<file path="src/rtl/note_sequencer.sv">
// Note command FIFO and playback FSM feeding the tone generator.
// Drives period/enable for each queued note; supports gap, pause and flush.
module note_sequencer #(
    parameter int DEPTH      = 8,
    parameter int GAP_CYCLES = 0
) (
    input  logic                     clk,
    input  logic                     rst,
    input  logic                     in_valid,
    output logic                     in_ready,
    input  logic [23:0]              in_period,
    input  logic [23:0]              in_duration,
    input  logic                     play_en,
    input  logic                     flush,
    output logic [23:0]              tone_switch_period,
    output logic                     output_enable,
    output logic                     note_done,
    output logic                     busy,
    output logic [$clog2(DEPTH):0]   fifo_count
);

    localparam int AW = $clog2(DEPTH);
    localparam logic [AW:0] FULL_CNT = (AW+1)'(DEPTH);
    localparam logic [23:0] GAP_LEN  = 24'(GAP_CYCLES);

    typedef enum logic [1:0] {IDLE, PLAY, GAP} state_t;

    logic [47:0]   mem [DEPTH];
    logic [AW-1:0] wr_ptr, rd_ptr;
    logic [AW:0]   count;
    logic          full, empty, push, pop, load;

    state_t        state_q, state_d;
    logic [23:0]   rem_q, rem_d;
    logic [23:0]   gap_q, gap_d;
    logic [23:0]   period_q, period_d;
    logic          oe_q, oe_d;
    logic          done_q, done_d;

    logic [23:0]   head_p, head_d;
    logic          can_pop, last;

    assign full    = (count == FULL_CNT);
    assign empty   = (count == '0);
    assign push    = in_valid && !full && !flush;
    assign head_p  = mem[rd_ptr][47:24];
    assign head_d  = mem[rd_ptr][23:0];
    assign can_pop = play_en && !empty;
    assign last    = oe_q && (rem_q == 24'd1);

    always_ff @(posedge clk) begin
        if (push)
            mem[wr_ptr] <= {in_period, in_duration};
    end

    always_ff @(posedge clk or negedge rst) begin
        if (!rst) begin
            wr_ptr <= '0;
            rd_ptr <= '0;
            count  <= '0;
        end else if (flush) begin
            wr_ptr <= '0;
            rd_ptr <= '0;
            count  <= '0;
        end else begin
            if (push)
                wr_ptr <= wr_ptr + 1'b1;
            if (pop)
                rd_ptr <= rd_ptr + 1'b1;
            case ({push, pop})
                2'b10:   count <= count + 1'b1;
                2'b01:   count <= count - 1'b1;
                default: count <= count;
            endcase
        end
    end

    always_ff @(posedge clk or negedge rst) begin
        if (!rst) begin
            state_q  <= IDLE;
            rem_q    <= '0;
            gap_q    <= '0;
            period_q <= '0;
            oe_q     <= 1'b0;
            done_q   <= 1'b0;
        end else begin
            state_q  <= state_d;
            rem_q    <= rem_d;
            gap_q    <= gap_d;
            period_q <= period_d;
            oe_q     <= oe_d;
            done_q   <= done_d;
        end
    end

    // Zero-length notes are popped and dropped without ever playing.
    always_comb begin
        state_d = state_q;
        pop     = 1'b0;
        load    = 1'b0;
        case (state_q)
            IDLE: begin
                if (can_pop) begin
                    pop = 1'b1;
                    if (head_d != '0) begin
                        load    = 1'b1;
                        state_d = PLAY;
                    end
                end
            end
            PLAY: begin
                if (last) begin
                    if (GAP_CYCLES > 0) begin
                        state_d = GAP;
                    end else if (can_pop) begin
                        pop = 1'b1;
                        if (head_d != '0)
                            load = 1'b1;
                        else
                            state_d = IDLE;
                    end else begin
                        state_d = IDLE;
                    end
                end
            end
            GAP: begin
                if (play_en && gap_q <= 24'd1)
                    state_d = IDLE;
            end
            default: state_d = IDLE;
        endcase
        if (flush) begin
            state_d = IDLE;
            pop     = 1'b0;
            load    = 1'b0;
        end
    end

    // Enable is registered: it reflects play_en of the previous cycle.
    always_comb begin
        rem_d    = rem_q;
        gap_d    = gap_q;
        period_d = period_q;
        oe_d     = 1'b0;
        done_d   = 1'b0;
        if (load) begin
            period_d = head_p;
            rem_d    = head_d;
            oe_d     = 1'b1;
            done_d   = (head_d == 24'd1);
        end else begin
            case (state_q)
                PLAY: begin
                    if (!last) begin
                        if (oe_q)
                            rem_d = rem_q - 24'd1;
                        oe_d   = play_en;
                        done_d = play_en && (rem_d == 24'd1);
                    end else if (state_d == GAP) begin
                        gap_d = GAP_LEN;
                    end
                end
                GAP: begin
                    if (play_en && gap_q != '0)
                        gap_d = gap_q - 24'd1;
                end
                default: ;
            endcase
        end
        if (flush) begin
            rem_d    = '0;
            gap_d    = '0;
            period_d = '0;
            oe_d     = 1'b0;
            done_d   = 1'b0;
        end
    end

    assign in_ready           = !full;
    assign tone_switch_period = period_q;
    assign output_enable      = oe_q;
    assign note_done          = done_q;
    assign busy               = (state_q != IDLE) || !empty;
    assign fifo_count         = count;

endmodule

</file>
<file path="config.mk">
export PLATFORM = ihp-sg13g2
export DESIGN_NAME = note_sequencer
export DESIGN_NICKNAME = d
export VERILOG_FILES = /design/src/rtl/note_sequencer.sv
export SDC_FILE = /design/constraint.sdc
export NUM_CORES = 1
export LEC_CHECK = 0
export ABC_AREA = 1
export BUFFER_PORTS_ARGS = -buffer_cell sg13g2_buf_2
export CAP_MARGIN = 40
export CORE_ASPECT_RATIO = 0.75
export CORE_MARGIN = 20
export CORE_UTILIZATION = 45
export CTS_BUF_LIST = sg13g2_buf_4
export CTS_CLUSTER_DIAMETER = 80
export DETAILED_ROUTE_END_ITERATION = 8
export PLACE_DENSITY = 0.74
export SLEW_MARGIN = 0
export SYNTH_ARGS = -nofsm -noshare
export SYNTH_HDL_FRONTEND = slang
export SYNTH_SLANG_ARGS = --single-unit
</file>
<file path="constraint.sdc">
create_clock -name clk -period 1.59 [get_ports clk]
set_input_delay 0.0795 -clock clk [delete_from_list [all_inputs] [get_ports clk]]
set_output_delay 0.0795 -clock clk [all_outputs]
set_load 0.03 [all_outputs]
</file>
==> flow_summary.json, run 1 <==
{
  "end_kind": "flip-flop",
  "instances_no_fill": 3632,
  "finalMaxSlewViolations": 0,
  "hold_viol_final": 0,
  "final_nets": 3680,
  "fin_util_pct": 55.6,
  "cts.root.buffer_cell": "buf_4",
  "htree_levels": 4,
  "maxCapViolCount": 0,
  "clock_path_buffers": 3,
  "num_io_pins": 85,
  "core_area_um2": 94200,
  "syn2layout_area_growth_pct": 21.9,
  "grt_max_degree": 17,
  "yosysWarnings": 1,
  "antenna_found_initial": 1,
  "p_per_area_nw_per_um2": 605,
  "vias_per_cell": 5.55,
  "r2r_setup_slack_ps": -340,
  "ant_nets": 0,
  "grt_pass1_wl_um": 135000,
  "crit_fanout": 8,
  "period_needed_ps": 1930,
  "num_antenna_cells": 0,
  "r2r_end": "rem_q[16]",
  "crit_arrival_ps": 2290,
  "nWellTaps": 0,
  "hold_ws_ps": 42.6,
  "crit_path_start_kind": "flip-flop",
  "startpoint": "rd_ptr[0]",
  "path_class": "flip-flop to flip-flop",
  "syn_avg_cell_area_um2": 15.8,
  "io_buffers": 84,
  "syn_inst": 2726,
  "rr_startpoint": "rd_ptr[0]",
  "initial_core_util_pct": 45.6,
  "drtIter0Drc": 967,
  "min_period_over_period_pct": 121,
  "routed-via-count": 20200,
  "dp_hpwl_um": 65200,
  "hold_path.class": "input port to asynchronous set/reset pin",
  "cts_buffers": 76,
  "firstDrtPassIters": 5,
  "fp-row-count": 70,
  "overflow": 0,
  "clock-skew-final_ps": 24.8,
  "drc": 0,
  "violations": "fanout limit, setup timing",
  "cts_tree": "done",
  "cts_sinks": 470,
  "synthDistinctLibCells": 34,
  "dp_cells": 3418,
  "nFillCells": 5182,
  "die_w_um": 397,
  "rsz0062_at_grt": "true",
  "gr-usage-all-layers_pct": 9.06,
  "die_y_um": 308,
  "clk_latency_ps": 480,
  "wl_um": 86600,
  "drive_gt1_share_pct": 17.2,
  "ys_ff_latch": 470,
  "r2r_cells": 21,
  "ir_drop_v": 0.0150,
  "finalWeightedCongestion": 0.477,
  "status": "finished, violations left",
  "wl_per_cell_um": 23.8,
  "p_leak_uw": 2.92,
  "clk_pin_slew_ps": 60,
  "drv_fanout": 1,
  "worst_pin_slew_ps": 299,
  "finalWorstSetupSlack_ps": -338,
  "slew_headroom_pct": 88.1,
  "dieArea_um2": 122000,
  "fmax_mhz": 519,
  "grt_pass1_vias": 20900,
  "setup_violations": 50,
  "synth_area_um2": 43000,
  "cp.required_ps": 1950,
  "ys_seq_area_share_pct": 53.6
}
-- final cells by class --
type,instances,area [µm²],area share [%]
clock buffer,81,1180,2.25
timing repair buffer,636,7600,14.5
sequential,470,23000,44.0
clock inverter,2,10.9,0.0208
inverter,192,1220,2.34
tie,384,2790,5.32
multi-input combinational,1867,16500,31.5
-- critical path: stages (launching register included) --
cell      delay [ps]
dfrbpq_2         210
buf_8            100
inv_8             40
buf_2             70
nand2_2           50
buf_8             90
nor2b_1           30
nor2_1            80
nand2_1           90
nand2_2           60
nand2_2           60
nor2_2            60
nand2_2           60
nor2_2            80
nand3_1          150
nand2_2          100
nand3_1          140
buf_8            140
inv_16            40
buf_2             70
nand2_2           50
nand2_2           40
-- state kept, by name (all words and copies together), names as in the netlist --
signal / count
mem: 384
gap_q: 24
rem_q: 24
tone_switch_period: 24
fifo_count: 4
rd_ptr: 3
wr_ptr: 3
state_q: 2
note_done: 1
output_enable: 1
-- kinds of logic (layout without fill, tap and decap cells) --
kind of cell | count (synthesis) | in the layout | synth area share (%)
xor gates and xnor gates | 11 | 11 | 0.372
buffers and inverters | 388 | 911 | 8.51
and+or+nand+nor | 1289 | 1289 | 25.2
DFF | 470 | 470 | 53.6
other | 1 | 384 | 0.0169
AOI/OAI and AO/OA | 567 | 567 | 12.3
-- through the flow --
| step | power (µW) | cell area [µm²] | setup slack (ps) | setup TNS [ps] |
|---|---|---|---|---|
| after floorplan | 24600 | 45800 | -18.1 | -364 |
| after global placement | 26400 | 48900 | -334 | -13790 |
| after detailed placement | 26600 | 48900 | -427 | -18230 |
| after CTS | 31300 | 51700 | -250 | -11340 |
| after global routing | 33000 | 52400 | -468 | -21430 |
| final | 31700 | 52400 | -338 | -14810 |
-- synthesized netlist by cell type, drive strengths merged --
cell type | instances | share of area [%]
a22oi | 35 | 0.88
nand4 | 10 | 0.25
nor3 | 35 | 0.82
nor2 | 129 | 2.5
inv | 192 | 2.6
or2 | 1 | 0.021
dfrbpq | 470 | 54
nor4 | 9 | 0.25
xnor2 | 11 | 0.37
nand3 | 228 | 4.8
tiehi | 1 | 0.017
nand2b | 155 | 3.3
nor2b | 36 | 0.78
a21o | 4 | 0.12
nand3b | 2 | 0.059
nand2 | 680 | 12
buf | 196 | 5.9
o21ai | 462 | 9.8
and2 | 4 | 0.084
a21oi | 66 | 1.6
-- how the worst max path moves through the flow --
stage / slack, ps / endpoint / depth (start not counted)
final: -340 / rem_q[16] / 21
after global routing: -470 / rem_q[0] / 22
after CTS: -250 / tone_switch_period[13] / 18
after detailed placement: -430 / rem_q[18] / 20
after global placement: -330 / rem_q[22] / 20
after floorplan: -20 / rem_q[11] / 21
-- per-layer routing --
layer	track usage (%)	share of wire (%)	wire, µm	vias up
Metal5	0	0.016	14	-
Metal4	0.0210	2.4	2120	2
Metal3	16.0	48	41200	369
Metal2	20.7	50	43300	9107
Metal1	-	-	-	10700
-- layout by cell type (no fill, tap or decap), types with 15 or more instances in the layout --
| master | n |
|---|---|
| dlygate4sd3_1 | 52 |
| buf_1 | 290 |
| nand3_1 | 228 |
| a22oi_1 | 35 |
| dfrbpq_1 | 457 |
| tiehi | 384 |
| nor2_2 | 54 |
| nand2_2 | 125 |
| nand2b_1 | 153 |
| buf_4 | 106 |
| nor2_1 | 75 |
| a21oi_1 | 51 |
| nor2b_1 | 33 |
| nor3_1 | 25 |
| a21oi_2 | 15 |
| buf_2 | 163 |
| nand2_1 | 555 |
| buf_8 | 92 |
| o21ai_1 | 462 |
| inv_1 | 170 |
-- what timing repair did --
action	4_1_cts	5_1_grt
pin swaps	35	46
resized for setup	79	76
hold buffers	52	1
setup buffers	45	46
endpoints found under the setup margin	82	298
endpoints found under the hold margin	393	8
-- power breakdown --
part / internal (µW) / total (µW) / switching [µW]
Combinational: 3040 / 6750 / 3710
Clock: 1880 / 4550 / 2670
Sequential: 19400 / 20400 / 941
Note: power is estimated with default switching activity, not from simulation.
==> inputs of run 2 (changes only) <==
- CORE_UTILIZATION: 45 -> 31
- PLACE_DENSITY: 0.74 -> 0.56
==> run 2 against run 1 <==
Largest power group unchanged. Fmax shrank 4.0%. Sequential share of layout area shrank 0.85 points. Critical path type unchanged. Sequential power is essentially flat. The run still ends with fanout limit, setup timing unresolved. Cell count grew 4.1%.
==> flow_summary.json, run 2 (synthesized netlist as in run 1, its figures left out) <==
{
  "status": "finished, violations left",
  "violations": "fanout limit, setup timing",
  "instances_no_fill": 3782,
  "p_int_uw": 24700,
  "finalMaxSlewViolations": 0,
  "slew_headroom_pct": 87.0,
  "wl_per_cell_um": 25.2,
  "gr-usage-all-layers_pct": 7.20,
  "p_seq_share_pct": 63.1,
  "slowest_stage": "dfrbpq_2",
  "initial_core_util_pct": 31.5,
  "wl_um": 95300,
  "routed-via-count": 20100,
  "dieArea_um2": 170000,
  "finalWeightedCongestion": 0.488,
  "pwr-share-clk_pct": 14.8,
  "end_kind": "flip-flop",
  "setup_violations": 55,
  "final_common_cell": "nand2_1",
  "nWellTaps": 0,
  "dp_cells": 3574,
  "grt_max_degree": 17,
  "antenna_found_initial": 1,
  "comb_power_share_pct": 22.2,
  "cts_tree": "done",
  "die_y_um": 362,
  "dp_hpwl_um": 72900,
  "finalWorstSetupSlack_ps": -419,
  "worst_pin_slew_ps": 327,
  "slowest_delay_ps": 220,
  "crit_fanout": 8,
  "io_buffers": 84,
  "clk_latency_ps": 540,
  "p_per_area_nw_per_um2": 604,
  "min_period_over_period_pct": 126,
  "hold_ws_ps": 184,
  "rsz0062_at_grt": "true",
  "cts_buffers": 78,
  "cp.required_ps": 1990,
  "r2r_setup_slack_ps": -420,
  "clock_path_buffers": 3,
  "num_io_pins": 85,
  "period_needed_ps": 2010,
  "final_nets": 3828,
  "drtIter0Drc": 670,
  "hold_path.class": "input port to asynchronous set/reset pin",
  "cts_sinks": 470,
  "die_w_um": 470,
  "crit_path_start_kind": "flip-flop",
  "fmax_mhz": 498,
  "clk_pin_slew_ps": 60,
  "grt_pass1_vias": 21200,
  "grt_pass1_wl_um": 145000,
  "p_sw_uw": 7500,
  "p_leak_uw": 5.44,
  "vias_per_cell": 5.31,
  "core_area_um2": 136000,
  "ant_nets": 0,
  "path_class": "flip-flop to flip-flop",
  "maxCapViolCount": 0,
  "drc": 0,
  "clock-skew-final_ps": 42.6,
  "syn2layout_area_growth_pct": 24.2,
  "largest_reg_flops": 384,
  "p_total_uw": 32200,
  "ir_drop_v": 0.0211,
  "num_antenna_cells": 0,
  "overflow": 0,
  "htree_levels": 4,
  "fp-row-count": 84,
  "path_common_cell": "nand2_2",
  "layout_common_cells": "565 x nand2_1, 462 x o21ai_1, 462 x dfrbpq_1",
  "regMostFlops": "mem",
  "cts.root.buffer_cell": "buf_4",
  "drv_fanout": 1,
  "hold_viol_final": 0,
  "firstDrtPassIters": 5,
  "p_sw_share_pct": 23.3,
  "worstPathCellList": "buf_8, nand2_2, buf_2, buf_8, nor2b_2, nor2_2, nand3_1, nand2_2, nand2_2, nor2_2, nand2_2, nor2_2, nand3_1, buf_4, nand2_2, buf_1, nand2_2, buf_8, buf_4, buf_8, o21ai_1",
  "drive_gt1_share_pct": 16.4,
  "crit_arrival_ps": 2410,
  "fin_util_pct": 39.1
}
==> run 2: changes by cell type in the layout (fill, tap and decap cells not counted), sizes merged <==
cell,delta
buf,+145
inv,+4
dlygate4sd3,+1
==> run 2: what timing repair did <==
action,4_1_cts,5_1_grt
setup endpoints to repair,172,219
setup buffers,34,46
endpoints found under the hold margin,412,0
pin swaps,17,65
resized for setup,54,83
hold buffers,53,0
==> run 2: path summary, 6_finish.rpt <==
check,start,endpoint,cells past startpoint
min,rst,gap_q[8],2
min reg2reg,gap_q[23],gap_q[23],2
max,rd_ptr[0],tone_switch_period[22],21
max reg2reg,rd_ptr[0],tone_switch_period[22],21
max in group asynchronous,rst,tone_switch_period[1],4
min in group clk,in_duration[12],mem[6][12],4
==> run 2: cell type report <==
cell class,instances,area [µm²]
repair buffers,782,8620
inverters,192,1190
clock inverters,6,63.5
flip-flops and latches,470,23000
tie cells,384,2790
multi-input cells,1867,16500
clock buffers,81,1180
fillers,8718,83000
==> run 2: per-stage QoR <==
step / TNS (ps) / setup slack (ps) / instance area (µm²)
floorplan: -364 / -18.1 / 45800
global placement: -25480 / -582 / 49800
detailed placement: -29630 / -599 / 49900
CTS: -17870 / -393 / 52600
global route: -27520 / -605 / 53400
finish: -17920 / -419 / 53400
==> run 2: per-layer routing <==
layer   track usage, %  routed length, µm  vias to the layer above  share of wire (%)
Metal1               -                  -                    11000                  -
Metal2            14.9              44900                     8938                 47
Metal3            13.9              49400                      163                 52
Metal4               0                932                        2               0.98
Metal5               0                 21                        -              0.022
==> run 2: worst max-delay path, delay by kind of cell, from the launching register on <==
family / cells / cell delay [ps]
and+or+nand+nor: 12 / 810
buffers and inverters: 8 / 750
DFF: 1 / 220
AOI/OAI and AO/OA: 1 / 70
==> run 2: power by group through the flow <==
stage          combinational, µW  sequential, µW  clock (µW)
6_report                    7150           20300        4750
5_1_grt                     7960           20500        5300
2_1_floorplan               4230           20400           0
3_3_place_gp                6430           20600           0
3_5_place_dp                6480           20600           0
4_1_cts                     6750           20300        4860
==> inputs of run 3 (changes only) <==
- BUFFER_PORTS_ARGS: -buffer_cell sg13g2_buf_2 -> not set
- DONT_BUFFER_PORTS: not set -> 1
- PLACE_DENSITY: 0.56 -> 0.55
==> run 3 against run 2 <==
The run still ends with fanout limit, setup timing unresolved. Die area unchanged. Global-route usage is essentially flat. Cell area is 2.0% lower. Clock power hardly changed. Flip-flop and latch count unchanged. Count of clock-buffer cells in the layout did not move. Sequential power is essentially flat. Critical path type unchanged. Sequential share of layout area up 0.87 points. Fmax is 2.1% lower.
==> flow_summary.json, run 3 (synthesized netlist as in run 1, its figures left out) <==
{
  "hold_path.class": "input port to flip-flop",
  "p_leak_uw": 5.50,
  "crit_fanout": 6,
  "end_kind": "flip-flop",
  "routed-via-count": 19800,
  "timing.setup.tns_ps": -19900,
  "hold_ws_ps": 148,
  "fmax_mhz": 487,
  "rsz0062_at_grt": "true",
  "cts_buffers": 78,
  "vias_per_cell": 5.41,
  "fp-row-count": 84,
  "num_antenna_cells": 0,
  "cts_tree": "done",
  "crit_path_start_kind": "flip-flop",
  "wl_metal2_um": 45400,
  "clock-skew-final_ps": 43.2,
  "p_total_uw": 32300,
  "num_io_pins": 85,
  "cts_sinks": 470,
  "clk_pin_slew_ps": 70,
  "ir_drop_v": 0.0257,
  "path_class": "flip-flop to flip-flop",
  "wl_metal3_um": 49200,
  "wl_um": 95500,
  "whs_path_depth": 6,
  "ant_nets": 0,
  "status": "finished, violations left",
  "overflow": 0,
  "dp_cells": 3442,
  "r2r_cells": 26,
  "antenna_found_initial": 1,
  "largest_reg_flops": 384,
  "min_period_over_period_pct": 129,
  "violations": "fanout limit, setup timing",
  "dp_hpwl_um": 71600,
  "setup_violations": 53,
  "cp.required_ps": 1980,
  "final_nets": 3718,
  "nWellTaps": 0,
  "worst_pin_slew_ps": 356,
  "gr-usage-all-layers_pct": 7.16,
  "layout_common_cells": "556 x nand2_1, 462 x o21ai_1, 461 x dfrbpq_1",
  "hold_viol_final": 0,
  "instances_no_fill": 3671,
  "p_int_uw": 24700,
  "io_buffers": 0,
  "final_common_cell": "nand2_1",
  "dieArea_um2": 170000,
  "htree_levels": 4,
  "slew_headroom_pct": 85.8,
  "finalMaxSlewViolations": 0,
  "drv_fanout": 2,
  "wl_per_cell_um": 26.0,
  "die_w_um": 470,
  "core_area_um2": 136000,
  "dr_wl_metal4_um": 916,
  "syn2layout_area_growth_pct": 21.8,
  "maxCapViolCount": 0,
  "die_y_um": 362,
  "finalWeightedCongestion": 0.481,
  "initial_core_util_pct": 31.5,
  "top_layer_used": "Metal5",
  "p_seq_share_pct": 63.1,
  "period_needed_ps": 2050,
  "p_sw_share_pct": 23.7,
  "pwr-share-clk_pct": 14.8,
  "comb_power_share_pct": 22.1,
  "drc": 0,
  "drtIter0Drc": 603,
  "clock_path_buffers": 3,
  "cts.root.buffer_cell": "buf_4",
  "p_per_area_nw_per_um2": 618,
  "grt_max_degree": 87,
  "p_sw_uw": 7660,
  "clk_latency_ps": 510,
  "finalWorstSetupSlack_ps": -461,
  "firstDrtPassIters": 4,
  "grt_pass1_wl_um": 144000,
  "regMostFlops": "mem",
  "nFillCells": 8752,
  "grt_pass1_vias": 20800,
  "drive_gt1_share_pct": 14.5,
  "crit_arrival_ps": 2440
}
[run 3: cell count changes in the layout (fill, tap and decap cells not counted), moves of 3 or more]
cell	before	now
buf_2	155	73
buf_8	78	57
nand2_1	565	556
nand2_2	115	124
nor2_1	71	64
nor2_2	58	65
buf_1	439	433
buf_16	16	21
buf_4	122	117
inv_2	17	12
inv_1	170	174
nor3_1	28	25
nor3_2	7	10
[run 3: repair_timing]
item / 4_1_cts / 5_1_grt
setup endpoints to repair: 66 / 286
hold buffers: 51 / 2
pin swaps: 38 / 58
setup buffers: 69 / 35
hold endpoints to repair: 506 / 86
gates resized for setup: 88 / 73
[run 3: area by class of cell]
| class | count | area [µm²] | share of cell area (%) |
|---|---|---|---|
| inverter | 192 | 1180 | 2.25 |
| clock buffer | 81 | 1180 | 2.25 |
| sequential | 470 | 23000 | 44.0 |
| multi-input combinational | 1867 | 16600 | 31.7 |
| clock inverter | 5 | 58.1 | 0.111 |
| timing repair buffer | 672 | 7470 | 14.3 |
| tie | 384 | 2790 | 5.33 |
[run 3: final timing paths]
path,startpoint,endpoint,slack [ps]
max in group asynchronous,rst,rem_q[21],1170
worst max-delay path,rd_ptr[1],rem_q[10],-460
worst min-delay path,play_en,output_enable,150
worst max register to register,rd_ptr[1],rem_q[10],-460
min in group asynchronous,rst,note_done,330
worst min register to register,gap_q[23],gap_q[23],280
[run 3: worst max-delay path, cell delays in order, from the launching register on]
cell      delay (ps)
dfrbpq_2         210
buf_8             90
inv_8             30
nor2_2            70
buf_8            100
buf_8             70
buf_1             70
a21oi_2           50
nand3_1           50
nand2_2           70
buf_2             90
buf_1             60
buf_1             60
buf_2             70
buf_1             70
buf_1             80
buf_1             60
buf_1             70
buf_1             60
buf_1             60
buf_1             60
buf_1             60
buf_2             70
nand2b_1         110
nand2_2           50
nand2_2           50
nand2_2           30
[run 3: metal layers]
layer   GRT usage [%]  vias up
Metal3           13.8      159
Metal2           14.9     8924
Metal4              0        6
Metal5              0        -
Metal1              -    10800
[run 3: power by group through the flow]
stage                     Combinational (µW)  Sequential (µW)  Clock (µW)
final                                   7140            20400        4780
after global routing                    7940            20600        5360
after CTS                               6700            20400        4880
after detailed placement                6120            20700           0
after global placement                  6080            20700           0
after floorplan                         4230            20400           0
[run 3: stage by stage]
step	util (%)	cell area [µm²]	worst slack, ps
after floorplan	-	45800	-18.1
after global routing	38.4	52300	-574
final	38.4	52300	-461
after detailed placement	35.5	48400	-477
after CTS	37.8	51600	-398
after global placement	35.5	48400	-424
